The PDK used here is ASAP7 with modified .lib files: the timing, capacitance and power values were changed, while the .lef, .gds and wire RC files are unchanged. All results below are for the modified .lib, and differ from what the original PDK gives.

### src/rtl/prog_clock_divider_pkg.sv
`default_nettype none
// ============================================================================
// Module   : prog_clock_divider_pkg
// Purpose  : Shared types and constants for the programmable clock divider.
//            Holds the per-channel state enum, the minimum legal divisor and
//            a constant-evaluable clog2 helper used for the channel index width.
// Ports    : none (package)
// Revision : 1.0 - initial release
// ============================================================================
package prog_clock_divider_pkg;

  // Per-channel run state.
  typedef enum logic [1:0] {
    CH_IDLE     = 2'd0,
    CH_RUN      = 2'd1,
    CH_STOPPING = 2'd2
  } ch_state_t;

  // Smallest divisor that still yields a clock: D=2 toggles every cycle.
  localparam int DIV_MIN = 2;

  // Ceiling log2; clog2(1) = 0.
  function automatic int clog2(input int value);
    int r;
    r = 0;
    for (int v = value - 1; v > 0; v = v >> 1) begin
      r = r + 1;
    end
    return r;
  endfunction

  // Channel-select width; at least one bit even for a single channel.
  function automatic int ch_idx_w(input int num_ch);
    return (clog2(num_ch) < 1) ? 1 : clog2(num_ch);
  endfunction

endpackage
`default_nettype wire

### src/rtl/prog_clock_divider_if.sv
`default_nettype none
// ============================================================================
// Module   : prog_clock_divider_if
// Purpose  : Divisor write port of the programmable clock divider.
// Signals  : div_wvalid  - write request (master -> slave)
//            div_wch     - target channel index (master -> slave)
//            div_wdata   - new divisor value (master -> slave)
//            div_wready  - write acceptance (slave -> master), combinational
// Modports : master (requester), slave (divider)
// Revision : 1.0 - initial release
// ============================================================================
interface prog_clock_divider_if #(
  parameter int NUM_CH = 2,
  parameter int CNT_W  = 8
);
  import prog_clock_divider_pkg::*;

  localparam int CH_W = ch_idx_w(NUM_CH);

  logic             div_wvalid;
  logic [CH_W-1:0]  div_wch;
  logic [CNT_W-1:0] div_wdata;
  logic             div_wready;

  modport master (
    output div_wvalid,
    output div_wch,
    output div_wdata,
    input  div_wready
  );

  modport slave (
    input  div_wvalid,
    input  div_wch,
    input  div_wdata,
    output div_wready
  );

endinterface
`default_nettype wire

### src/rtl/prog_clock_divider_ch.sv
`default_nettype none
// ============================================================================
// Module   : prog_clock_divider_ch
// Purpose  : One divider channel. Counts 0..D-1 while running, drives a
//            registered divided clock (low phase first) and a one-cycle tick
//            on each rising edge. New divisors are held in a shadow register
//            and only take effect on a period boundary (or at once when idle),
//            so a divisor change can never truncate a pulse.
// Macro    : PROG_CLOCK_DIVIDER_ODD_DUTY_EN - when defined, odd divisors get
//            a 50% duty cycle by ORing in a negedge-retimed copy of the
//            output; even divisors are unaffected.
// Ports    : clk        - clock
//            rst_n      - asynchronous active-low reset
//            i_en       - run enable
//            i_wr       - accepted divisor write (already qualified by ready)
//            i_wdata    - divisor value to capture into the shadow register
//            o_pending  - shadow holds a divisor not yet loaded
//            o_clk_out  - divided clock
//            o_tick     - one-cycle pulse coincident with o_clk_out rising
// Revision : 1.0 - initial release
// ============================================================================
module prog_clock_divider_ch
  import prog_clock_divider_pkg::*;
#(
  parameter int CNT_W       = 8,
  parameter int DEFAULT_DIV = 4
) (
  input  wire logic             clk,
  input  wire logic             rst_n,
  input  wire logic             i_en,
  input  wire logic             i_wr,
  input  wire logic [CNT_W-1:0] i_wdata,
  output logic                  o_pending,
  output logic                  o_clk_out,
  output logic                  o_tick
);

  localparam logic [CNT_W-1:0] c_ONE     = CNT_W'(1);
  localparam logic [CNT_W-1:0] c_DIV_MIN = CNT_W'(DIV_MIN);
  localparam logic [CNT_W-1:0] c_DIV_RST = (DEFAULT_DIV < DIV_MIN) ? c_DIV_MIN
                                                                    : CNT_W'(DEFAULT_DIV);

  ch_state_t        r_state;
  ch_state_t        w_state_nxt;
  logic [CNT_W-1:0] r_cnt;
  logic [CNT_W-1:0] w_cnt_nxt;
  logic [CNT_W-1:0] r_div;
  logic [CNT_W-1:0] w_div_nxt;
  logic [CNT_W-1:0] r_shadow;
  logic [CNT_W-1:0] w_shadow_nxt;
  logic             r_pending;
  logic             w_pending_nxt;
  logic             r_clk;
  logic             w_clk_nxt;
  logic             r_tick;
  logic             w_tick_nxt;
  logic             w_last;
  logic [CNT_W-1:0] w_hi_start;

  // --------------------------------------------------------------------------
  // State register
  // --------------------------------------------------------------------------
  always_ff @(posedge clk or negedge rst_n) begin
    if (!rst_n) begin
      r_state   <= CH_IDLE;
      r_cnt     <= '0;
      r_div     <= c_DIV_RST;
      r_shadow  <= c_DIV_RST;
      r_pending <= 1'b0;
      r_clk     <= 1'b0;
      r_tick    <= 1'b0;
    end else begin
      r_state   <= w_state_nxt;
      r_cnt     <= w_cnt_nxt;
      r_div     <= w_div_nxt;
      r_shadow  <= w_shadow_nxt;
      r_pending <= w_pending_nxt;
      r_clk     <= w_clk_nxt;
      r_tick    <= w_tick_nxt;
    end
  end

  // --------------------------------------------------------------------------
  // Next-state and output decode
  // --------------------------------------------------------------------------
  always_comb begin
    w_state_nxt   = r_state;
    w_cnt_nxt     = r_cnt;
    w_div_nxt     = r_div;
    w_shadow_nxt  = r_shadow;
    w_pending_nxt = r_pending;
    // ">=" rather than "==" so a stray count can never run past the period.
    w_last        = (r_cnt >= (r_div - c_ONE));

    // A write is only accepted with nothing pending, so it can never collide
    // with the shadow load below (which requires pending).
    if (i_wr && !r_pending) begin
      w_shadow_nxt  = (i_wdata < c_DIV_MIN) ? c_DIV_MIN : i_wdata;
      w_pending_nxt = 1'b1;
    end

    unique case (r_state)
      CH_IDLE: begin
        w_cnt_nxt = '0;
        if (r_pending) begin
          w_div_nxt     = r_shadow;
          w_pending_nxt = 1'b0;
        end
        if (i_en) begin
          w_state_nxt = CH_RUN;
        end
      end

      CH_RUN, CH_STOPPING: begin
        // RUN and STOPPING count identically; they differ only in whether the
        // period boundary restarts the clock or parks the channel.
        if (w_last) begin
          w_cnt_nxt = '0;
          if (r_pending) begin
            w_div_nxt     = r_shadow;
            w_pending_nxt = 1'b0;
          end
          w_state_nxt = i_en ? CH_RUN : CH_IDLE;
        end else begin
          w_cnt_nxt   = r_cnt + c_ONE;
          w_state_nxt = i_en ? CH_RUN : CH_STOPPING;
        end
      end

      default: begin
        w_state_nxt = CH_IDLE;
        w_cnt_nxt   = '0;
      end
    endcase

    // The clock register is computed from the *next* count and divisor, so
    // r_clk always reflects the count held in r_cnt during the same cycle.
    w_hi_start = w_div_nxt - (w_div_nxt >> 1);
    w_clk_nxt  = (w_state_nxt != CH_IDLE) && (w_cnt_nxt >= w_hi_start);
    w_tick_nxt = w_clk_nxt && !r_clk;
  end

  assign o_pending = r_pending;
  assign o_tick    = r_tick;

`ifdef PROG_CLOCK_DIVIDER_ODD_DUTY_EN
  // Half-cycle extension of the high phase for odd divisors. r_div is sampled
  // during the last high cycle, so a divisor change at the boundary cannot
  // stretch a pulse belonging to the new divisor.
  logic r_clk_neg;

  always_ff @(negedge clk or negedge rst_n) begin
    if (!rst_n) begin
      r_clk_neg <= 1'b0;
    end else begin
      r_clk_neg <= r_clk & r_div[0];
    end
  end

  assign o_clk_out = r_clk | r_clk_neg;
`else
  assign o_clk_out = r_clk;
`endif

endmodule
`default_nettype wire

### src/rtl/prog_clock_divider.sv
`default_nettype none
// ============================================================================
// Module   : prog_clock_divider
// Purpose  : NUM_CH independent programmable clock dividers sharing one
//            divisor write port. This level only decodes the write to the
//            addressed channel and returns that channel's ready.
// Macro    : PROG_CLOCK_DIVIDER_ODD_DUTY_EN - 50% duty for odd divisors
//            (see prog_clock_divider_ch).
// Ports    : clk      - clock
//            rst_n    - asynchronous active-low reset
//            bus      - divisor write port (slave modport)
//            en       - per-channel run enable
//            clk_out  - per-channel divided clocks
//            tick     - per-channel rising-edge pulses
// Revision : 1.0 - initial release
// ============================================================================
module prog_clock_divider
  import prog_clock_divider_pkg::*;
#(
  parameter int NUM_CH      = 2,
  parameter int CNT_W       = 8,
  parameter int DEFAULT_DIV = 4
) (
  input  wire logic              clk,
  input  wire logic              rst_n,
  prog_clock_divider_if.slave    bus,
  input  wire logic [NUM_CH-1:0] en,
  output logic      [NUM_CH-1:0] clk_out,
  output logic      [NUM_CH-1:0] tick
);

  localparam int CH_W = ch_idx_w(NUM_CH);

  logic [NUM_CH-1:0] w_pending;
  logic [NUM_CH-1:0] w_wr;

  // Indices at or above NUM_CH match no channel, so they read as not ready
  // and the write goes nowhere.
  always_comb begin
    w_wr           = '0;
    bus.div_wready = 1'b0;
    for (int i = 0; i < NUM_CH; i++) begin
      if (bus.div_wch == CH_W'(i)) begin
        bus.div_wready = !w_pending[i];
        w_wr[i]        = bus.div_wvalid && !w_pending[i];
      end
    end
  end

  for (genvar g = 0; g < NUM_CH; g++) begin : g_ch
    prog_clock_divider_ch #(
      .CNT_W       (CNT_W),
      .DEFAULT_DIV (DEFAULT_DIV)
    ) u_ch (
      .clk       (clk),
      .rst_n     (rst_n),
      .i_en      (en[g]),
      .i_wr      (w_wr[g]),
      .i_wdata   (bus.div_wdata),
      .o_pending (w_pending[g]),
      .o_clk_out (clk_out[g]),
      .o_tick    (tick[g])
    );
  end

endmodule
`default_nettype wire
### src/flat_wrapper.sv
// flat-port wrapper written by rule: the top's interface ports become plain ports
module prog_clock_divider_flat import prog_clock_divider_pkg::*;
#(
  parameter int NUM_CH      = 2,
  parameter int CNT_W       = 8,
  parameter int DEFAULT_DIV = 4
)
  (clk, rst_n, en, clk_out, tick, bus_div_wvalid, bus_div_wch, bus_div_wdata, bus_div_wready);
  prog_clock_divider_if #(.NUM_CH(NUM_CH), .CNT_W(CNT_W)) bus_i ();
  input  wire logic clk;
  input  wire logic rst_n;
  input  wire logic [NUM_CH-1:0] en;
  output logic      [NUM_CH-1:0] clk_out;
  output logic      [NUM_CH-1:0] tick;
  input wire logic [$bits(bus_i.div_wvalid)-1:0] bus_div_wvalid;
  input wire logic [$bits(bus_i.div_wch)-1:0] bus_div_wch;
  input wire logic [$bits(bus_i.div_wdata)-1:0] bus_div_wdata;
  output wire logic [$bits(bus_i.div_wready)-1:0] bus_div_wready;
  assign bus_i.div_wvalid = bus_div_wvalid;
  assign bus_i.div_wch = bus_div_wch;
  assign bus_i.div_wdata = bus_div_wdata;
  assign bus_div_wready = bus_i.div_wready;
  prog_clock_divider #(.NUM_CH(NUM_CH), .CNT_W(CNT_W), .DEFAULT_DIV(DEFAULT_DIV)) u_core (.clk(clk), .rst_n(rst_n), .bus(bus_i), .en(en), .clk_out(clk_out), .tick(tick));
endmodule
### config.mk
export PLATFORM = asap7
export DESIGN_NAME = prog_clock_divider_flat
export DESIGN_NICKNAME = d
export VERILOG_FILES = /design/src/rtl/prog_clock_divider_pkg.sv /design/src/rtl/prog_clock_divider_if.sv /design/src/rtl/prog_clock_divider_ch.sv /design/src/rtl/prog_clock_divider.sv /design/src/flat_wrapper.sv
export SDC_FILE = /design/constraint.sdc
export NUM_CORES = 1
export LEC_CHECK = 0
export BUFFER_PORTS_ARGS = -buffer_cell BUFx2_ASAP7_75t_R
export CELL_PAD_IN_SITES_DETAIL_PLACEMENT = 1
export CELL_PAD_IN_SITES_GLOBAL_PLACEMENT = 2
export CORE_MARGIN = 1
export CORE_UTILIZATION = 31
export CORNER = WC
export DETAILED_ROUTE_END_ITERATION = 10
export GPL_TIMING_DRIVEN = 1
export PLACE_DENSITY = 0.69
export SYNTH_ARGS = -nofsm -noshare
export SYNTH_HDL_FRONTEND = slang
export SYNTH_SLANG_ARGS = --single-unit
export WC_NLDM_LIB_FILES = /design/modified/asap7sc7p5t_AO_RVT_SS_nldm_211120.lib /design/modified/asap7sc7p5t_INVBUF_RVT_SS_nldm_220122.lib /design/modified/asap7sc7p5t_OA_RVT_SS_nldm_211120.lib /design/modified/asap7sc7p5t_SIMPLE_RVT_SS_nldm_211120.lib /design/modified/asap7sc7p5t_SEQ_RVT_SS_nldm_220123.lib
### constraint.sdc
# times in ps, capacitances in fF
create_clock -name clk -period 1060 [get_ports clk]
set_clock_uncertainty 15 [all_clocks]
set_input_delay 212 -clock clk [delete_from_list [all_inputs] [get_ports clk]]
set_output_delay 212 -clock clk [all_outputs]
set_load 5 [all_outputs]
### asap7_excerpts/config.mk
# Some lines of asap7/config.mk
# A value set with ?= is a default, which the design's own settings replace.
export DONT_USE_CELLS          = *x1p*_ASAP7* *xp*_ASAP7*
export DONT_USE_CELLS          += SDF* ICG*
export IO_PLACER_H             ?= M4
export IO_PLACER_V             ?= M5
export PLACE_DENSITY ?= 0.60
export MIN_ROUTING_LAYER       ?= M2
export MIN_CLK_ROUTING_LAYER   ?= M4
export MAX_ROUTING_LAYER       ?= M7
### asap7_excerpts/tech.lef
# Some lines of asap7/lef/asap7_tech_1x_201209.lef
LAYER M2
  TYPE ROUTING ;
  DIRECTION HORIZONTAL ;
  WIDTH 0.018 ;
  PITCH 0.045 0.036 ;
END M2
LAYER M3
  TYPE ROUTING ;
  DIRECTION VERTICAL ;
  PITCH 0.036 ;
  WIDTH 0.018 ;
END M3
LAYER M4
  TYPE ROUTING ;
  DIRECTION HORIZONTAL ;
  PITCH 0.048 ;
  WIDTH 0.024 ;
END M4
LAYER M5
  TYPE ROUTING ;
  DIRECTION VERTICAL ;
  PITCH 0.048 ;
  WIDTH 0.024 ;
END M5
LAYER M6
  TYPE ROUTING ;
  DIRECTION HORIZONTAL ;
  PITCH 0.064 ;
  WIDTH 0.032 ;
END M6
LAYER M7
  TYPE ROUTING ;
  DIRECTION VERTICAL ;
  PITCH 0.064 ;
  WIDTH 0.032 ;
  TYPE ROUTING ;
  DIRECTION VERTICAL ;
END M7
# Some lines of asap7/lef/asap7sc7p5t_28_R_1x_220121a.lef
SITE asap7sc7p5t
  CLASS CORE ;
  SIZE 0.054 BY 0.270 ;
END asap7sc7p5t
### asap7_excerpts/setRC.tcl
# Some lines of asap7/setRC.tcl
# Resistance in kohm and capacitance in fF, per um of wire. Final timing uses extracted values instead.
set_layer_rc -layer M2 -resistance 4.62311E-02 -capacitance 1.84542E-01
set_layer_rc -layer M3 -resistance 3.63251E-02 -capacitance 1.53955E-01
set_layer_rc -layer M4 -resistance 2.03083E-02 -capacitance 1.89434E-01
set_layer_rc -layer M5 -resistance 1.93005E-02 -capacitance 1.71593E-01
set_layer_rc -layer M6 -resistance 1.18619E-02 -capacitance 1.76146E-01
set_layer_rc -layer M7 -resistance 1.25311E-02 -capacitance 1.47030E-01
set_wire_rc -signal -resistance 3.23151E-02 -capacitance 1.73323E-01
set_wire_rc -clock -resistance 5.13971E-02 -capacitance 1.44549E-01
### asap7_excerpts/modified/cells.lib
/* modified .lib (not the original values) */
/* Excerpt of the modified library that the flow read. It holds, for a selection of cell families,
   the type with the most total area after synthesis (run 1). It also covers part of the worst setup
   path after synthesis (run 1). Delay tables are given for some arcs of that path, cut to the rows
   and columns near its slews and loads. Of an arc's conditions, only those that set its delay on
   the path are kept. The other tables are samples, cut to their first index points. All files have
   the units and conditions of the first. Everything else is left out. */
/* /design/modified/asap7sc7p5t_AO_RVT_SS_nldm_211120.lib (modified) */
library (asap7sc7p5t_AO_RVT_SS_nldm_211120) {
  delay_model : table_lookup;
  capacitive_load_unit (1,ff);
  leakage_power_unit : "1pW";
  time_unit : "1ps";
  voltage_unit : "1V";
  nom_voltage : 0.63;
  lu_table_template (delay_template_7x7_x1) {
    variable_1 : input_net_transition;
    variable_2 : total_output_net_capacitance;
  }
  cell (AO21x1_ASAP7_75t_R) {
    area : 0.08748;
    leakage_power () {
      value : 3079.45;
    }
    pin (Y) {
      direction : output;
      function : "(A1 * A2) + (B)";
      max_capacitance : 46.08;
    }
    pin (A1) {
      direction : input;
      capacitance : 0.529941;
    }
    pin (A2) {
      direction : input;
      capacitance : 0.5441;
    }
    pin (B) {
      direction : input;
      capacitance : 0.545015;
    }
  }
  cell (AO221x1_ASAP7_75t_R) {
    area : 0.1458;
    pin (Y) {
      direction : output;
      function : "(A1 * A2) + (B1 * B2) + (C)";
      max_capacitance : 46.08;
      timing () {
        related_pin : "A2";
        timing_sense : positive_unate;
        timing_type : combinational;
        when : "(A1 * B1 * !B2 * !C)";
        cell_fall (delay_template_7x7_x1) {
          index_1 ("10, 20");
          index_2 ("0.72, 1.44, 2.88");
          values ( \
            "48.632, 54.4926, 64.1133", \
            "50.9885, 56.8683, 66.4739" \
          );
        }
      }
    }
    pin (A1) {
      direction : input;
      capacitance : 0.45027;
    }
    pin (A2) {
      direction : input;
      capacitance : 0.416808;
    }
    pin (B1) {
      direction : input;
      capacitance : 0.498166;
    }
    pin (B2) {
      direction : input;
      capacitance : 0.464593;
    }
    pin (C) {
      direction : input;
      capacitance : 0.461332;
    }
  }
}
/* /design/modified/asap7sc7p5t_OA_RVT_SS_nldm_211120.lib (modified) */
library (asap7sc7p5t_OA_RVT_SS_nldm_211120) {
  lu_table_template (delay_template_7x7_x1) {
    variable_1 : input_net_transition;
    variable_2 : total_output_net_capacitance;
  }
  cell (OA21x2_ASAP7_75t_R) {
    area : 0.10206;
    leakage_power () {
      value : 4567.09;
    }
    pin (Y) {
      direction : output;
      function : "(A1 * B) + (A2 * B)";
      max_capacitance : 92.16;
      timing () {
        related_pin : "A1";
        timing_sense : positive_unate;
        timing_type : combinational;
        cell_rise (delay_template_7x7_x1) {
          index_1 ("5, 10, 20");
          index_2 ("1.44, 2.88, 5.76");
          values ( \
            "22.044, 26.2796, 33.6724", \
            "23.1617, 27.4032, 34.7984", \
            "25.6819, 29.9031, 37.3039" \
          );
        }
      }
    }
    pin (A1) {
      direction : input;
      capacitance : 0.400144;
    }
    pin (A2) {
      direction : input;
      capacitance : 0.423481;
    }
    pin (B) {
      direction : input;
      capacitance : 0.414654;
    }
  }
}
/* /design/modified/asap7sc7p5t_SIMPLE_RVT_SS_nldm_211120.lib (modified) */
library (asap7sc7p5t_SIMPLE_RVT_SS_nldm_211120) {
  lu_table_template (delay_template_7x7_x1) {
    variable_1 : input_net_transition;
    variable_2 : total_output_net_capacitance;
  }
  cell (AND5x1_ASAP7_75t_R) {
    area : 0.11664;
    pin (Y) {
      direction : output;
      function : "(A * B * C * D * E)";
      max_capacitance : 368.64;
      timing () {
        related_pin : "C";
        timing_sense : positive_unate;
        timing_type : combinational;
        cell_rise (delay_template_7x7_x1) {
          index_1 ("40, 80");
          index_2 ("5.76, 11.52");
          values ( \
            "106.463, 148.006", \
            "114.564, 156.11" \
          );
        }
      }
    }
    pin (A) {
      direction : input;
      capacitance : 0.39444;
    }
    pin (B) {
      direction : input;
      capacitance : 0.355131;
    }
    pin (C) {
      direction : input;
      capacitance : 0.354045;
    }
    pin (D) {
      direction : input;
      capacitance : 0.353809;
    }
    pin (E) {
      direction : input;
      capacitance : 0.384985;
    }
  }
  cell (XNOR2x2_ASAP7_75t_R) {
    area : 0.16038;
    leakage_power () {
      value : 4854.34;
    }
    pin (Y) {
      direction : output;
      function : "(A * B) + (!A * !B)";
      max_capacitance : 92.16;
      timing () {
        related_pin : "A";
        timing_sense : positive_unate;
        timing_type : combinational;
        when : "B";
        cell_rise (delay_template_7x7_x1) {
          index_1 ("5, 10, 20");
          index_2 ("1.44, 2.88, 5.76");
          values ( \
            "28.0365, 33.2107, 42.1507", \
            "29.2001, 34.376, 43.317", \
            "31.4933, 36.6598, 45.6035" \
          );
        }
      }
    }
    pin (A) {
      direction : input;
      capacitance : 0.983388;
    }
    pin (B) {
      direction : input;
      capacitance : 0.936082;
    }
  }
}
/* /design/modified/asap7sc7p5t_SEQ_RVT_SS_nldm_220123.lib (modified) */
library (asap7sc7p5t_SEQ_RVT_SS_nldm_220123) {
  lu_table_template (delay_template_7x7) {
    variable_1 : input_net_transition;
    variable_2 : total_output_net_capacitance;
  }
  power_lut_template (passive_power_template_7x1) {
    variable_1 : input_transition_time;
  }
  cell (DFFASRHQNx1_ASAP7_75t_R) {
    area : 0.37908;
    leakage_power () {
      value : 4845.31;
    }
    pin (QN) {
      direction : output;
      function : "IQN";
      max_capacitance : 46.08;
      timing () {
        related_pin : "CLK";
        timing_sense : non_unate;
        timing_type : rising_edge;
        cell_rise (delay_template_7x7) {
          index_1 ("5, 10");
          index_2 ("0.72, 1.44");
          values ( \
            "73.9029, 81.8711", \
            "75.708, 83.6906" \
          );
        }
      }
    }
    pin (CLK) {
      direction : input;
      capacitance : 0.325487;
      internal_power () {
        when : "(!D * !RESETN * !SETN * !QN)";
        rise_power (passive_power_template_7x1) {
          index_1 ("5, 10, 20");
          values ( \
            "0.178305, 0.176985, 0.174893" \
          );
        }
      }
    }
    pin (D) {
      direction : input;
      capacitance : 0.395858;
    }
    pin (RESETN) {
      direction : input;
      capacitance : 0.528019;
    }
    pin (SETN) {
      direction : input;
      capacitance : 0.769807;
    }
    ff (IQN,IQNN) {
      clear : "!SETN";
      clocked_on : "CLK";
      next_state : "!D";
      preset : "!RESETN";
    }
  }
}
The following results are with the modified .lib, not the original.
# Yosys cells after proc, flatten, opt, wreduce, memory -nomap -nowiden

Index checks and enable logic that the tools add are counted.

Bits in registers: 58
Bits of input ports: 14
Logic and storage cells: 79

Add/subtract/negate cells: 6
Order comparisons: 5
Eq/ne operators: 4
Muxes and demuxes: 32
Reductions and logical operators: 18

Operators by type and width:

| operator                                                               | number |
|---|---|
| 8-bit 2-to-1 mux                                                       | 9 |
| 8-bit >= comparator                                                    | 4 |
| 8-bit one-hot mux with 2 select lines                                  | 2 |
| 8-bit by 1-bit adder with 8-bit output (second input constant)         | 2 |
| 8-bit by 1-bit subtractor with 8-bit output (second input constant)    | 2 |
| 8-bit by 7-bit subtractor with 8-bit output                            | 2 |
| 2-bit 2-to-1 mux                                                       | 6 |
| 1-bit 2-to-1 mux                                                       | 11 |
| 1-bit logical AND                                                      | 8 |
| 8-bit by 2-bit < comparator with 1-bit output (second input constant)  | 1 |
| 2-bit one-hot mux with 2 select lines                                  | 2 |
| 2-bit by 1-bit equality test with 1-bit output (second input constant) | 2 |
| 2-bit equality test (second input constant)                            | 2 |
| 1-bit logical NOT                                                      | 4 |
| 2-bit logical NOT                                                      | 2 |
| 1-bit one-hot mux with 2 select lines                                  | 2 |
| 2-bit nonzero test                                                     | 2 |
| 2-bit OR reduction                                                     | 2 |

# Logic depth before layout (Yosys ltp)

Gate-level depths: netlist (run 1).

Word-level depth: 8
Gate-level depth with buffers: 18
Mapped depth without buffers: 14

# Cells and area by module

From an unflattened synthesis (run 1), not the netlist that was laid out.

Cell total of the unflattened synthesis: 500
Area, all modules: 68.555 sq um

Modules (own cells, without submodules):

| module                | instances | cells an instance | area an instance (sq um) | sequential area each (sq um) |
|---|---|---|---|---|
| prog_clock_divider_ch | 2         | 246               | 33.942                   | 10.993 |
| prog_clock_divider    | 1         | 8                 | 0.671                    | 0.000 |

# Least setup slack after synthesis (run 1)

Ideal clock, no wire load.

Path kind: register -> register
Start: reg u_core.g_ch[0].u_ch.r_div[0]
End: reg u_core.g_ch[0].u_ch.r_clk
Data arrival time: 771.7 ps
Path slack: 262.1 ps
Stages on the path, launching flop included: 16
Clock period less this slack: 797.9 ps
Cell sequence: DFFASRHQNx1 -> BUFx2 -> AND5x1 -> XNOR2x2 -> OR2x2 -> AO32x1 -> AO21x1 -> OAI21x1 -> BUFx3 -> AOI21x1 -> AND2x2 -> NAND3x1 -> XNOR2x2 -> AO221x1 -> OR3x1 -> AND2x2

Word-level cells in the longest chain between the ends: 7
Elaborated cells on any way between the ends: 13

RTL lines:

| element                                     | line                         | text |
|---|---|---|
| start: declaration                          | prog_clock_divider_ch.sv:47  | `logic [CNT_W-1:0] r_div;` |
| start signal: assignment                    | prog_clock_divider_ch.sv:67  | `r_div <= c_DIV_RST;` |
| start signal: assignment                    | prog_clock_divider_ch.sv:75  | `r_div <= w_div_nxt;` |
| 8-bit by 1-bit subtractor with 8-bit output | prog_clock_divider_ch.sv:93  | `w_last = (r_cnt >= (r_div - c_ONE));` |
| 8-bit >= comparator                         | prog_clock_divider_ch.sv:93  |  |
| 8-bit 2-to-1 mux                            | prog_clock_divider_ch.sv:117 | `if (w_last) begin` |
| 8-bit one-hot mux with 2 select lines       | prog_clock_divider_ch.sv:102 | `unique case (r_state)` |
| named net u_core.g_ch[0].u_ch.w_div_nxt[5]  | prog_clock_divider_ch.sv:48  | `logic [CNT_W-1:0] w_div_nxt;` |
| 8-bit by 7-bit subtractor with 8-bit output | prog_clock_divider_ch.sv:138 | `w_hi_start = w_div_nxt - (w_div_nxt >> 1);` |
| 8-bit >= comparator                         | prog_clock_divider_ch.sv:139 | `w_clk_nxt = (w_state_nxt != CH_IDLE) && (w_cnt_nxt >= w_hi_start);` |
| 1-bit logical AND                           | prog_clock_divider_ch.sv:139 |  |
| named net u_core.g_ch[0].u_ch.w_clk_nxt     | prog_clock_divider_ch.sv:54  | `logic w_clk_nxt;` |
| end signal: assignment                      | prog_clock_divider_ch.sv:78  | `r_clk <= w_clk_nxt;` |
| end: declaration                            | prog_clock_divider_ch.sv:53  | `logic r_clk;` |

The timed path passes the listed nets, and every way through them passes these cells.
A chain may end at the register's enable or synchronous reset.

# Worst setup path in the final report (run 1)

Same ends and word-level chain as after synthesis.

# Cells and area after synthesis (run 1), for the excerpt's cell types

Cells by type:

| cell type                     | number | area (sq um) |
|---|---|---|
| DFFASRHQNx1                   | 58     | 21.987 |
| AO21x1                        | 39     | 3.412 |
| XNOR2x2                       | 16     | 2.566 |
| OA21x2                        | 23     | 2.347 |
| AO221x1                       | 4      | 0.583 |
| AND5x1                        | 2      | 0.233 |
| types not in the excerpt (34) | 285    | 27.454 |
| total                         | 427    | 58.582 |

# Slew, load and delay along the worst setup path after synthesis (run 1)

Ideal clock, no wire load.

Path kind: register -> register
Clock arrival at the launching flip-flop: 0.0 ps

Arc by arc:

| cell type     | arc     | edges      | input transition (ps) | load (fF) | cell delay (ps) | output arrival (ps) |
|---|---|---|---|---|---|---|
| DFFASRHQNx1   | CLK->QN | rise->rise | 0.0                   | 0.42      | 68.8            | 68.8 |
| BUFx2         | A->Y    | rise->rise | 24.6                  | 5.07      | 52.5            | 121.3 |
| AND5x1        | C->Y    | rise->rise | 49.5                  | 3.85      | 94.6            | 215.8 |
| XNOR2x2       | B->Y    | rise->fall | 75.4                  | 1.28      | 58.8            | 274.6 |
| OR2x2         | A->Y    | fall->fall | 15.9                  | 0.43      | 36.8            | 311.4 |
| (+6 left out) | --      | --         | --                    | --        | --              | -- |
| NAND3x1       | C->Y    | fall->rise | 13.8                  | 1.35      | 33.5            | 586.3 |
| XNOR2x2       | B->Y    | rise->fall | 46.0                  | 1.31      | 53.9            | 640.3 |
| AO221x1       | A2->Y   | fall->fall | 15.9                  | 0.43      | 47.7            | 687.9 |
| OR3x1         | C->Y    | fall->fall | 17.4                  | 0.77      | 48.9            | 736.9 |
| AND2x2        | A->Y    | fall->fall | 20.5                  | 0.39      | 34.8            | 771.7 |

Data arrival time: 771.7 ps
Required time: 1033.8 ps
Path slack: 262.1 ps

The following results are with the modified .lib, not the original.
==> results.rst, run 1 <==
.. list-table::
   :header-rows: 1

   * - Metric
     - Value
   * - Run status
     - finished, final reports clean
   * - Data arrival, critical path
     - 957 ps
   * - R2R cell count
     - 14
   * - Count of mapped cells out of synthesis
     - 427
   * - Capturing point of the worst reg2reg path
     - u_core.g_ch[0].u_ch.o_clk_out
   * - M3 wire length
     - 551 um
   * - Cell Chain, Critical Path
     - AND5x1, XNOR2x2, OR2x2, AO32x1, AO21x1, OAI21x1, AO21x1, INVx1, AND2x2, NAND3x1, XNOR2x2, AO221x1, OR3x1, AND2x2
   * - Drt pass-1 iters
     - 3
   * - Leakage Power
     - 918 nW
   * - Layout overhead on the synthesized area
     - 9.26%
   * - Total length of routed M4 wires
     - 44 um
   * - Number of library cell types mapped by synthesis
     - 40
   * - Fraction of final layout cells with drive strength greater than 1
     - 31.5%
   * - Critical path endpoint category
     - flop
   * - Area of the multi-input gates
     - 31.6 um2
   * - Fraction of synthesis flops using an asynchronous set or reset pin
     - 100%
   * - Class of the tightest hold or removal check
     - flop to flop
   * - Power dissipated by switching net loads
     - 0.0892 mW
   * - Tightest slew margin relative to the limit
     - 24.4%
   * - Horizontal extent of the die
     - 15.7 um
   * - Worst Hold End
     - u_core.g_ch[0].u_ch.o_tick
   * - Net count of the finished layout
     - 491
   * - Vias in the first global route
     - 3657
   * - Post-synthesis instance area
     - 58.6 um2
   * - Min Clock Period, post-route
     - 873 ps
   * - Internal power contribution
     - 0.155 mW
   * - Ratio of routed vias to standard cells
     - 6.57
   * - Total grt overflow
     - 0
   * - Count of pins over their slew limit
     - 0
   * - Utilization of the core after routing
     - 34.6%
   * - Final setup TNS
     - 0 ps
   * - Worst Path Max Fanout
     - 11
   * - Fraction of power spent switching nets
     - 36.4%
   * - Total power density per cell area
     - 3830 nW/um2
   * - Clock Path Buffers
     - 2
   * - Combinational Power Share
     - 53.1%
   * - Proportion of power drawn by flip-flops and latches
     - 30.5%
   * - Number of H-tree branching levels
     - 3
   * - Initial standard-cell utilization of the core
     - 31.6%
   * - Most frequently used flop master after synthesis
     - DFFASRHQNx1_ASAP7_75t_R
   * - Achievable Freq
     - 1150 MHz
   * - I/O pin total
     - 19
   * - Core region area
     - 185 um2
   * - Class of the most critical setup path
     - flop to flop
   * - Worst vdd rail ir drop
     - 0.000741 V
   * - Number of placement rows
     - 50
   * - Critical path required time
     - 1144 ps
   * - Clock share of power
     - 16.4%
   * - Global-route wire length before repair
     - 1820 um
   * - RSZ-0062 raised after global routing
     - no
   * - Total clock buffers created by CTS
     - 9
   * - CTS tree
     - built
   * - Vias
     - 3826
   * - Max-cap violations
     - 0
   * - Type of element launching the critical path
     - flop
   * - Hold buffers post-CTS
     - 0
   * - Clock Tree Root
     - BUFx4_ASAP7_75t_R
   * - Fillers
     - 1053
   * - Post-route DRC
     - 0
   * - Number of antenna diodes
     - 0
   * - Placed wire-length estimate after detailed placement
     - 856 um
   * - Post-CTS Repair Setup Buffers
     - 0
   * - Hold-critical path depth
     - 1
   * - Final Cycle Share
     - 82.4%
   * - Actual transition at the worst max-transition pin
     - 242 ps
   * - Insertion delay of the later-clocked pin in the worst-skew pair
     - 105 ps
   * - Top cell type by total area after synthesis
     - DFFASRHQNx1_ASAP7_75t_R
   * - FF/Latch Area
     - 22.0 um2
   * - Peak per-stage delay on the critical path
     - 128 ps
   * - Routed length on M2
     - 498 um
   * - Register-to-Register Setup Slack
     - 187 ps
   * - Wire length per cell
     - 1.93 um
   * - FF+latch count, synth
     - 58
   * - Number of warning messages in the yosys log
     - 1
   * - Die outline area
     - 248 um2
   * - Die Ht
     - 15.7 um
   * - Remaining antenna violation count
     - 0
   * - Pin count of the biggest net entering global routing
     - 46
   * - Part of the Yosys area used for sequential elements
     - 37.5%
   * - Cell type of the slowest stage on the worst timing path
     - DFFASRHQNx1_ASAP7_75t_R
   * - Top post-synthesis cells by area
     - DFFASRHQNx1_ASAP7_75t_R, AO21x1_ASAP7_75t_R, XNOR2x2_ASAP7_75t_R
   * - TritonCTS sink count
     - 58
   * - GR Util All Layers
     - 5.85%
   * - Total detailed-routing wirelength
     - 1120 um
   * - R2r startpoint
     - u_core.g_ch[0].u_ch.r_div[0]
   * - Number of setup violations in the final report
     - 0
   * - Post-CTS resize count
     - 0
   * - Starting DRC count in detailed routing
     - 124
   * - Hold path startpoint
     - u_core.g_ch[0].u_ch.o_clk_out
   * - IO Port Bufs
     - 18
   * - Top cell type's share of synthesized area
     - 37.5%
   * - Avg Synthesized Cell Area
     - 0.137 um2
   * - CTS clock-pin slew for the worst setup and hold paths
     - 31 ps
   * - Last weighted congestion value of the routability-driven placer
     - 0.547
   * - Hold violation total from the final report
     - 0
[cells in the final DEF (no fill, tap or decap), types with 2 or more instances in the layout]
master	Yosys	final
AO21x1_ASAP7_75t_R	39	39
BUFx2_ASAP7_75t_R	29	19
XOR2x2_ASAP7_75t_R	12	12
NAND3x1_ASAP7_75t_R	4	4
BUFx8_ASAP7_75t_R	0	3
OR2x2_ASAP7_75t_R	12	12
XNOR2x2_ASAP7_75t_R	16	16
NAND2x1_ASAP7_75t_R	26	26
OR4x1_ASAP7_75t_R	3	3
OAI22x1_ASAP7_75t_R	2	2
INVx2_ASAP7_75t_R	0	2
BUFx4_ASAP7_75t_R	0	9
AO211x2_ASAP7_75t_R	2	2
AND4x1_ASAP7_75t_R	7	7
AO32x1_ASAP7_75t_R	3	3
AOI21x1_ASAP7_75t_R	9	9
AO221x1_ASAP7_75t_R	4	4
OA22x2_ASAP7_75t_R	3	3
MAJx2_ASAP7_75t_R	4	4
NOR2x1_ASAP7_75t_R	25	25
BUFx3_ASAP7_75t_R	3	2
AND5x1_ASAP7_75t_R	2	2
TIEHIx1_ASAP7_75t_R	1	58
INVx1_ASAP7_75t_R	42	42
DFFASRHQNx1_ASAP7_75t_R	58	58
AOI211x1_ASAP7_75t_R	3	3
OR3x1_ASAP7_75t_R	11	11
AND2x2_ASAP7_75t_R	22	22
OA21x2_ASAP7_75t_R	23	23
OAI21x1_ASAP7_75t_R	8	8
OA211x2_ASAP7_75t_R	16	16
AOI22x1_ASAP7_75t_R	5	5
AND3x1_ASAP7_75t_R	19	19
[worst max-delay path by stage]
| stage | startpoint | endpoint | cells past startpoint |
|---|---|---|---|
| detailed placement | u_core.g_ch[0].u_ch.r_div[0] | u_core.g_ch[0].u_ch.o_clk_out | 14 |
| global placement | u_core.g_ch[0].u_ch.r_div[0] | u_core.g_ch[0].u_ch.o_clk_out | 14 |
| global route | u_core.g_ch[0].u_ch.r_div[0] | u_core.g_ch[0].u_ch.o_clk_out | 14 |
| finish | u_core.g_ch[0].u_ch.r_div[0] | u_core.g_ch[0].u_ch.o_clk_out | 14 |
| floorplan | u_core.g_ch[0].u_ch.r_div[0] | u_core.g_ch[0].u_ch.o_clk_out | 15 |
| CTS | u_core.g_ch[0].u_ch.r_div[0] | u_core.g_ch[0].u_ch.o_clk_out | 14 |
[worst max-delay path, delay by kind of cell, from the launching register on]
family | cells | cell delay [ps]
buf+inv | 1 | 20
xor+xnor | 2 | 117
simple gates | 6 | 309
compound gates | 5 | 276
flops | 1 | 128
[power groups by stage]
stage | clock (mW) | sequential (mW) | combinational (mW)
5_1_grt | 0.0433 | 0.0764 | 0.137
3_5_place_dp | 0 | 0.0757 | 0.130
3_3_place_gp | 0 | 0.0752 | 0.129
2_1_floorplan | 0 | 0.0654 | 0.136
4_1_cts | 0.0416 | 0.0748 | 0.131
6_report | 0.0403 | 0.0746 | 0.130
[metrics by stage]
step,std cells,power [mW],setup WS (ps),hold WS (ps),area (um2)
after CTS,582,0.247,189,82.0,64.0
after detailed placement,566,0.206,192,82.2,62.3
after global placement,566,0.205,212,81.0,62.3
after floorplan,484,0.201,262,74.8,61.1
after global routing,582,0.257,157,83.6,64.0
final,582,0.245,187,79.6,64.0
[flip-flops by register name (all words and copies together) (netlist names)]
name,flops
u_core.g_ch.u_ch.r_cnt,16
u_core.g_ch.u_ch.r_div,16
u_core.g_ch.u_ch.r_shadow,16
u_core.g_ch.u_ch.r_state,4
u_core.g_ch.u_ch.o_clk_out,2
u_core.g_ch.u_ch.o_pending,2
u_core.g_ch.u_ch.o_tick,2
[cell usage after synthesis (2+ instances only)]
cell,count
AND4x1_ASAP7_75t_R,7
MAJx2_ASAP7_75t_R,4
AOI21x1_ASAP7_75t_R,9
NAND2x1_ASAP7_75t_R,26
INVx1_ASAP7_75t_R,42
DFFASRHQNx1_ASAP7_75t_R,58
OA21x2_ASAP7_75t_R,23
BUFx6f_ASAP7_75t_R,5
AOI211x1_ASAP7_75t_R,3
OR2x2_ASAP7_75t_R,12
AND5x1_ASAP7_75t_R,2
AO32x1_ASAP7_75t_R,3
AO21x1_ASAP7_75t_R,39
OR4x1_ASAP7_75t_R,3
OA22x2_ASAP7_75t_R,3
NOR2x1_ASAP7_75t_R,25
AND2x2_ASAP7_75t_R,22
BUFx2_ASAP7_75t_R,29
AO221x1_ASAP7_75t_R,4
OAI21x1_ASAP7_75t_R,8
OA211x2_ASAP7_75t_R,16
XOR2x2_ASAP7_75t_R,12
AOI22x1_ASAP7_75t_R,5
BUFx3_ASAP7_75t_R,3
OAI22x1_ASAP7_75t_R,2
AND3x1_ASAP7_75t_R,19
NAND3x1_ASAP7_75t_R,4
AO211x2_ASAP7_75t_R,2
XNOR2x2_ASAP7_75t_R,16
OR3x1_ASAP7_75t_R,11
[final cells by class]
| type | instances | area share (%) |
|---|---|---|
| tap | 100 | 4.56 |
| timing repair buffer | 19 | 2.21 |
| tie | 58 | 3.96 |
| clock buffer | 14 | 2.48 |
| clock inverter | 2 | 0.182 |
| sequential | 58 | 34.4 |
| multi-input combinational | 289 | 49.4 |
| inverter | 42 | 2.87 |
[metal layers]
metal / global-route usage, % / part of all wire, %
M7: 0 / 0
M6: 0 / 0
M5: 2.21 / 2.4
M4: 1.23 / 3.9
M3: 11.2 / 49
M2: 14.0 / 44
[cell families after synthesis]
family,after synthesis,share of synthesized area (%)
compound gates,121,23.3
fa+ha+maj,4,0.896
buf+inv,79,8.44
simple gates,135,21.8
other cells,1,0.0747
flops,58,37.5
xor+xnor,29,7.96
Power figures use the tool's default switching activity.
==> inputs of run 2 (changes only) <==
Settings changed: ABC_AREA set to 1, PLACE_DENSITY 0.69 to 0.73.
Clock period 1060 ps to 790 ps, I/O delays scaled along.
The following results are with the modified .lib, not the original.
==> results.rst, run 2 <==
.. list-table::
   :header-rows: 1

   * - Metric
     - Value
   * - Hold buffers post-CTS
     - 0
   * - Class of the tightest hold or removal check
     - input pin to flop
   * - R2r startpoint
     - u_core.g_ch[0].u_ch.r_div[1]
   * - Drt pass-1 iters
     - 2
   * - Count of mapped cells out of synthesis
     - 695
   * - Critical path endpoint category
     - flop
   * - Post-layout total power
     - 0.611 mW
   * - Final Cycle Share
     - 91.0%
   * - Worst vdd rail ir drop
     - 0.00209 V
   * - Final cell area excluding filler cells
     - 85.9 um2
   * - Combinational Power Share
     - 74.0%
   * - Peak per-stage delay on the critical path
     - 115 ps
   * - Top cell type by total area after synthesis
     - DFFASRHQNx1_ASAP7_75t_R
   * - Run status
     - finished, final reports clean
   * - Clock share of power
     - 9.7%
   * - Last weighted congestion value of the routability-driven placer
     - 0.535
   * - Part of the Yosys area used for sequential elements
     - 27.3%
   * - Number of H-tree branching levels
     - 3
   * - Synth top cells by count
     - INVx1_ASAP7_75t_R, OAI21x1_ASAP7_75t_R, NOR2x1_ASAP7_75t_R, DFFASRHQNx1_ASAP7_75t_R, AO21x1_ASAP7_75t_R
   * - Achievable Freq
     - 1390 MHz
   * - Internal power contribution
     - 0.299 mW
   * - Number of antenna diodes
     - 0
   * - GR Util All Layers
     - 6.04%
   * - Hold path startpoint
     - en[1]
   * - Hold violation total from the final report
     - 0
   * - Starting DRC count in detailed routing
     - 65
   * - Total detailed-routing wirelength
     - 1520 um
   * - Placed wire-length estimate after detailed placement
     - 1230 um
   * - Number of placement rows
     - 59
   * - Horizontal extent of the die
     - 18.1 um
   * - Worst path top cell family by delay
     - simple AND/OR/NAND/NOR gates
   * - Number of setup violations in the final report
     - 0
   * - Top cell type's share of synthesized area
     - 27.3%
   * - Actual transition at the worst max-transition pin
     - 251 ps
   * - Die Ht
     - 18.1 um
   * - RSZ-0062 raised after global routing
     - no
   * - Top Registers
     - u_core.g_ch.u_ch.r_cnt: 16 flops, u_core.g_ch.u_ch.r_div: 16 flops, u_core.g_ch.u_ch.r_shadow: 16 flops
   * - CTS tree
     - built
   * - Layout overhead on the synthesized area
     - 6.60%
   * - Worst Hold End
     - u_core.g_ch[1].u_ch.r_state[1]
   * - Placed cells
     - 851
   * - Final setup TNS
     - 0 ps
   * - Global-route wire length before repair
     - 2530 um
   * - Capturing point of the worst reg2reg path
     - u_core.g_ch[0].u_ch.o_tick
   * - FF+latch count, synth
     - 58
   * - Number of warning messages in the yosys log
     - 1
   * - Net count of the finished layout
     - 758
   * - Insertion delay of the later-clocked pin in the worst-skew pair
     - 110 ps
   * - Final non-filler cell total
     - 867
   * - Most frequently used flop master after synthesis
     - DFFASRHQNx1_ASAP7_75t_R
   * - Initial standard-cell utilization of the core
     - 31.4%
   * - Vias
     - 5196
   * - Cell Chain, Critical Path
     - NAND2x2, NOR3x1, XOR2x2, INVx1, NAND2x1, INVx1, NOR2x1, INVx1, OAI21x1, INVx5, NOR2x1, OAI21x1, INVx1, NOR2x1, OAI22x1, OAI21x1, NOR2x1, NOR2x1, MAJx2, OAI21x1, OAI21x1, NOR2x2
   * - Clock Path Buffers
     - 2
   * - Max-cap violations
     - 0
   * - Pin count of the biggest net entering global routing
     - 32
   * - Leakage Power
     - 1170 nW
   * - Placed cell areas
     - 84.0 um2
   * - Number of library cell types mapped by synthesis
     - 35
   * - Total clock buffers created by CTS
     - 9
   * - Hold-critical path depth
     - 2
   * - Count leader, synth
     - INVx1_ASAP7_75t_R
   * - Cell type of the slowest stage on the worst timing path
     - DFFASRHQNx1_ASAP7_75t_R
   * - Vias in the first global route
     - 5106
   * - Total power density per cell area
     - 7110 nW/um2
   * - Power dissipated by switching net loads
     - 0.311 mW
   * - Post-CTS resize count
     - 0
   * - Core region area
     - 256 um2
   * - Remaining antenna violation count
     - 0
   * - CTS clock-pin slew for the worst setup and hold paths
     - 37 ps
   * - Utilization of the core after routing
     - 33.5%
   * - Data arrival, critical path
     - 784 ps
   * - Class of the most critical setup path
     - flop to flop
   * - Proportion of power drawn by flip-flops and latches
     - 16.4%
   * - Ratio of routed vias to standard cells
     - 5.99
   * - Die outline area
     - 328 um2
   * - Fraction of synthesis flops using an asynchronous set or reset pin
     - 100%
   * - Post-synthesis instance area
     - 80.6 um2
   * - Fraction of final layout cells with drive strength greater than 1
     - 15.0%
   * - Fraction of power spent switching nets
     - 50.9%
   * - Worst Path Max Fanout
     - 10
   * - Tightest slew margin relative to the limit
     - 21.7%
   * - Post-CTS Repair Setup Buffers
     - 0
   * - TritonCTS sink count
     - 58
   * - Most common cell after layout, fill and taps aside
     - INVx1_ASAP7_75t_R
   * - Post-route DRC
     - 0
   * - Buf/Inv on CP
     - 5
   * - Type of element launching the critical path
     - flop
   * - Min Clock Period, post-route
     - 719 ps
   * - Clock Tree Root
     - BUFx4_ASAP7_75t_R
   * - Top post-synthesis cells by area
     - DFFASRHQNx1_ASAP7_75t_R, OAI21x1_ASAP7_75t_R, NOR2x1_ASAP7_75t_R
   * - Count of pins over their slew limit
     - 0
   * - Avg Synthesized Cell Area
     - 0.116 um2
   * - R2R cell count
     - 22
   * - Wire length per cell
     - 1.75 um
   * - Total grt overflow
     - 0
   * - Most used cells in the layout excluding fill and tap cells
     - INVx1_ASAP7_75t_R, OAI21x1_ASAP7_75t_R, NOR2x1_ASAP7_75t_R, DFFASRHQNx1_ASAP7_75t_R, TIEHIx1_ASAP7_75t_R
   * - Critical path required time
     - 855 ps
   * - IO Port Bufs
     - 18
   * - Register-to-Register Setup Slack
     - 71 ps
   * - I/O pin total
     - 19
run 2: worst reg2reg max path: stages (launching register included):
cell and delay (ps):
DFFASRHQNx1_ASAP7_75t_R 115, NAND2x2_ASAP7_75t_R 74, NOR3x1_ASAP7_75t_R 35, XOR2x2_ASAP7_75t_R 49, INVx1_ASAP7_75t_R 10, NAND2x1_ASAP7_75t_R 17
INVx1_ASAP7_75t_R 13, NOR2x1_ASAP7_75t_R 9, INVx1_ASAP7_75t_R 7, OAI21x1_ASAP7_75t_R 57, INVx5_ASAP7_75t_R 28, NOR2x1_ASAP7_75t_R 14
OAI21x1_ASAP7_75t_R 30, INVx1_ASAP7_75t_R 24, NOR2x1_ASAP7_75t_R 16, OAI22x1_ASAP7_75t_R 41, OAI21x1_ASAP7_75t_R 31, NOR2x1_ASAP7_75t_R 20
NOR2x1_ASAP7_75t_R 13, MAJx2_ASAP7_75t_R 32, OAI21x1_ASAP7_75t_R 13, OAI21x1_ASAP7_75t_R 19, NOR2x2_ASAP7_75t_R 11
run 2: how the worst max path moves through the flow:
stage	cells after the start	endpoint	slack [ps]	start
after floorplan	24	u_core.g_ch[0].u_ch.o_tick	125	u_core.g_ch[0].u_ch.r_div[1]
after global placement	22	u_core.g_ch[0].u_ch.o_tick	77	u_core.g_ch[0].u_ch.r_div[1]
after detailed placement	22	u_core.g_ch[0].u_ch.o_tick	73	u_core.g_ch[0].u_ch.r_div[1]
after CTS	22	u_core.g_ch[0].u_ch.o_tick	65	u_core.g_ch[0].u_ch.r_div[1]
after global routing	22	u_core.g_ch[0].u_ch.o_tick	38	u_core.g_ch[0].u_ch.r_div[1]
final	22	u_core.g_ch[0].u_ch.o_tick	71	u_core.g_ch[0].u_ch.r_div[1]
run 2: stage by stage:
stage / hold WS [ps] / setup WS (ps)
after floorplan: 65.2 / 125
after global placement: 68.0 / 77.0
after detailed placement: 68.8 / 73.0
after CTS: 39.5 / 65.0
after global routing: 34.0 / 38.5
final: 45.2 / 70.9
run 2: area by class of cell:
| class | count | area [um2] |
|---|---|---|
| Tie cell | 58 | 2.54 |
| Sequential cell | 58 | 22.0 |
| Clock buffer | 11 | 1.44 |
| Clock inverter | 5 | 0.437 |
| Fill cell | 1570 | 170 |
| Tap cell | 118 | 3.44 |
| Multi-Input combinational cell | 426 | 46.7 |
| Timing Repair Buffer | 19 | 1.47 |
| Inverter | 172 | 7.90 |
run 2: logic make-up after synthesis:
group,synth area share [%]
flip-flops,27.3
XOR/XNOR,3.60
buffers and inverters,14.7
adder cells (fa/ha/maj),0.326
AO/OA/AOI/OAI,27.0
other,0.0543
AND/OR/NAND/NOR,27.0
run 2: metal layers:
metal | wire length, um | track usage (%) | vias up | part of all wire (%)
M7 | 0 | 0 | - | 0
M6 | 0 | 0 | 0 | 0
M5 | 19 | 1.12 | 0 | 1.3
M4 | 43 | 1.37 | 25 | 2.8
M3 | 815 | 13.2 | 84 | 54
M2 | 638 | 13.5 | 2916 | 42
M1 | - | - | 2171 | -
run 2: power groups by stage:
| stage | logic, mW | registers, mW | clock network, mW |
|---|---|---|---|
| floorplan | 0.450 | 0.0936 | 0 |
| detailed placement | 0.458 | 0.102 | 0 |
| global route | 0.482 | 0.102 | 0.0631 |
| finish | 0.452 | 0.100 | 0.0591 |
| CTS | 0.459 | 0.101 | 0.0608 |
| global placement | 0.456 | 0.101 | 0 |
==> inputs of run 3 (changes only) <==
Settings changed: MAX_ROUTING_LAYER set to M5, PLACE_DENSITY 0.73 to 0.71, RECOVER_POWER set to 25.
Clock period 790 ps to 910 ps, I/O delays scaled along.
The following results are with the modified .lib, not the original.
==> results.rst, run 3 (synthesis results as in run 2) <==
.. list-table::
   :header-rows: 1

   * - Metric
     - Value
   * - Worst vdd rail ir drop
     - 0.00173 V
   * - Final Cycle Share
     - 79.7%
   * - Cell type of the slowest stage on the worst timing path
     - DFFASRHQNx1_ASAP7_75t_R
   * - Global-route wire length before repair
     - 2610 um
   * - R2R cell count
     - 22
   * - Hold buffers post-CTS
     - 0
   * - Type of element launching the critical path
     - flop
   * - Most used cells in the layout excluding fill and tap cells
     - INVx1_ASAP7_75t_R, OAI21x1_ASAP7_75t_R, NOR2x1_ASAP7_75t_R, DFFASRHQNx1_ASAP7_75t_R, TIEHIx1_ASAP7_75t_R
   * - Peak per-stage delay on the critical path
     - 114 ps
   * - Worst path top cell family by delay
     - simple AND/OR/NAND/NOR gates
   * - Achievable Freq
     - 1380 MHz
   * - R2r startpoint
     - u_core.g_ch[0].u_ch.r_div[1]
   * - Placed cells
     - 851
   * - Total length of routed M4 wires
     - 48 um
   * - Register-to-Register Setup Slack
     - 185 ps
   * - Min Clock Period, post-route
     - 725 ps
   * - Cell Chain, Critical Path
     - NAND2x2, NOR3x1, XOR2x2, INVx1, NAND2x1, INVx1, NOR2x1, INVx1, OAI21x1, INVx5, NOR2x1, OAI21x1, INVx1, NOR2x1, OAI22x1, OAI21x1, NOR2x1, NOR2x1, MAJx2, OAI21x1, OAI21x1, NOR2x2
   * - Remaining antenna violation count
     - 0
   * - I/O pin total
     - 19
   * - Class of the most critical setup path
     - flop to flop
   * - Data arrival, critical path
     - 788 ps
   * - CP Depth
     - 22
   * - Hold violation total from the final report
     - 0
   * - RSZ-0062 raised after global routing
     - no
   * - Drt pass-1 iters
     - 2
   * - Initial standard-cell utilization of the core
     - 31.4%
   * - CTS tree
     - built
   * - IO Port Bufs
     - 18
   * - Worst setup path startpoint
     - u_core.g_ch[0].u_ch.r_div[1]
   * - Horizontal extent of the die
     - 18.1 um
   * - CTS clock-pin slew for the worst setup and hold paths
     - 36 ps
   * - Wire length per cell
     - 1.78 um
   * - Pin count of the biggest net entering global routing
     - 37
   * - Class of the tightest hold or removal check
     - flop to flop
   * - Count of pins over their slew limit
     - 0
   * - Run status
     - finished, final reports clean
   * - Buf/Inv on CP
     - 5
   * - Fraction of final layout cells with drive strength greater than 1
     - 15.0%
   * - Routed length on M2
     - 638 um
   * - Total detailed-routing wirelength
     - 1540 um
   * - Insertion delay of the later-clocked pin in the worst-skew pair
     - 109 ps
   * - Total grt overflow
     - 0
   * - Last weighted congestion value of the routability-driven placer
     - 0.585
   * - Vias in the first global route
     - 5367
   * - Tightest slew margin relative to the limit
     - 21.0%
   * - Core region area
     - 256 um2
   * - Ratio of routed vias to standard cells
     - 5.98
   * - Critical path endpoint category
     - flop
   * - Placed wire-length estimate after detailed placement
     - 1270 um
   * - M3 wire length
     - 832 um
   * - GR Util All Layers
     - 8.03%
   * - Actual transition at the worst max-transition pin
     - 253 ps
   * - Starting DRC count in detailed routing
     - 60
   * - Die Ht
     - 18.1 um
   * - Net count of the finished layout
     - 758
   * - Max-cap violations
     - 0
   * - Capturing instance or port of the critical path
     - u_core.g_ch[0].u_ch.o_tick
   * - Most common cell after layout, fill and taps aside
     - INVx1_ASAP7_75t_R
   * - Number of setup violations in the final report
     - 0
   * - Post-CTS resize count
     - 0
   * - Final non-filler cell total
     - 867
   * - Total power density per cell area
     - 6220 nW/um2
   * - Layout overhead on the synthesized area
     - 6.57%
   * - Vias
     - 5186
   * - Hold-critical path depth
     - 2
   * - Top Registers
     - u_core.g_ch.u_ch.r_cnt: 16 flops, u_core.g_ch.u_ch.r_div: 16 flops, u_core.g_ch.u_ch.r_shadow: 16 flops
   * - Total clock buffers created by CTS
     - 9
   * - Critical path required time
     - 974 ps
   * - Number of placement rows
     - 59
   * - Post-CTS Repair Setup Buffers
     - 0
   * - Capturing point of the worst reg2reg path
     - u_core.g_ch[0].u_ch.o_tick
   * - TritonCTS sink count
     - 58
   * - Clock Path Buffers
     - 2
   * - Worst-case hold slack
     - 67.4 ps
   * - Number of H-tree branching levels
     - 3
   * - Number of antenna diodes
     - 0
   * - Worst Path Max Fanout
     - 10
   * - Final cell area excluding filler cells
     - 85.9 um2
   * - Fillers
     - 1580
   * - Final setup TNS
     - 0 ps
   * - Die outline area
     - 328 um2
   * - Leakage Power
     - 1170 nW
   * - Placed cell areas
     - 84.0 um2
   * - Post-route DRC
     - 0
   * - Clock Tree Root
     - BUFx4_ASAP7_75t_R
==> run 3: metal layers <==
| metal | GRT usage (%) | up-vias | part of all wire [%] |
|---|---|---|---|
| M1 | - | 2172 | - |
| M2 | 13.6 | 2903 | 41 |
| M3 | 13.6 | 86 | 54 |
| M4 | 1.46 | 25 | 3.1 |
| M5 | 1.19 | 0 | 1.4 |
| M6 | - | 0 | 0 |
| M7 | - | - | 0 |
==> run 3: how the worst min path moves through the flow <==
| stage | startpoint | to | slack (ps) |
|---|---|---|---|
| after global placement | u_core.g_ch[0].u_ch.o_clk_out | u_core.g_ch[0].u_ch.o_tick | 67 |
| final | u_core.g_ch[0].u_ch.o_clk_out | u_core.g_ch[0].u_ch.o_tick | 67 |
| after detailed placement | u_core.g_ch[0].u_ch.o_clk_out | u_core.g_ch[0].u_ch.o_tick | 70 |
| after global routing | en[1] | u_core.g_ch[1].u_ch.r_state[1] | 61 |
| after floorplan | u_core.g_ch[1].u_ch.o_clk_out | u_core.g_ch[1].u_ch.o_tick | 65 |
| after CTS | en[1] | u_core.g_ch[1].u_ch.r_state[1] | 65 |
==> run 3: through the flow <==
stage | setup slack (ps) | total power, mW | utilization, %
CTS | 181 | 0.542 | 33.5
floorplan | 245 | 0.472 | -
detailed placement | 192 | 0.488 | 32.8
finish | 185 | 0.534 | 33.5
global placement | 204 | 0.481 | 32.8
global route | 154 | 0.567 | 33.5
==> run 3: worst register-to-register path, stage by stage, from the launching register on <==
cell,delay [ps]
DFFASRHQNx1_ASAP7_75t_R,114
NAND2x2_ASAP7_75t_R,73
NOR3x1_ASAP7_75t_R,36
XOR2x2_ASAP7_75t_R,49
INVx1_ASAP7_75t_R,11
NAND2x1_ASAP7_75t_R,17
INVx1_ASAP7_75t_R,13
NOR2x1_ASAP7_75t_R,9
INVx1_ASAP7_75t_R,7
OAI21x1_ASAP7_75t_R,56
INVx5_ASAP7_75t_R,28
NOR2x1_ASAP7_75t_R,14
OAI21x1_ASAP7_75t_R,31
INVx1_ASAP7_75t_R,26
NOR2x1_ASAP7_75t_R,17
OAI22x1_ASAP7_75t_R,42
OAI21x1_ASAP7_75t_R,31
NOR2x1_ASAP7_75t_R,21
NOR2x1_ASAP7_75t_R,14
MAJx2_ASAP7_75t_R,33
OAI21x1_ASAP7_75t_R,13
OAI21x1_ASAP7_75t_R,18
NOR2x2_ASAP7_75t_R,10
==> run 3: cell type report <==
cell class                      count  area, um2  share of cell area (%)
Multi-Input combinational cell    426       46.7                    54.4
Clock buffer                       12       1.62                    1.88
Tie cell                           58       2.54                    2.95
Tap cell                          118       3.44                    4.01
Timing Repair Buffer               19       1.40                    1.63
Clock inverter                      4      0.306                   0.357
Inverter                          172       7.90                    9.20
Sequential cell                    58       22.0                    25.6
==> run 3: report_power, final <==
part | total, mW | internal [mW] | leakage (nW) | switching (mW)
logic | 0.394 | 0.165 | 981 | 0.229
clock network | 0.0528 | 0.0319 | 31.3 | 0.0209
registers | 0.0868 | 0.0658 | 153 | 0.0208
total | 0.534 | 0.262 | 1170 | 0.271
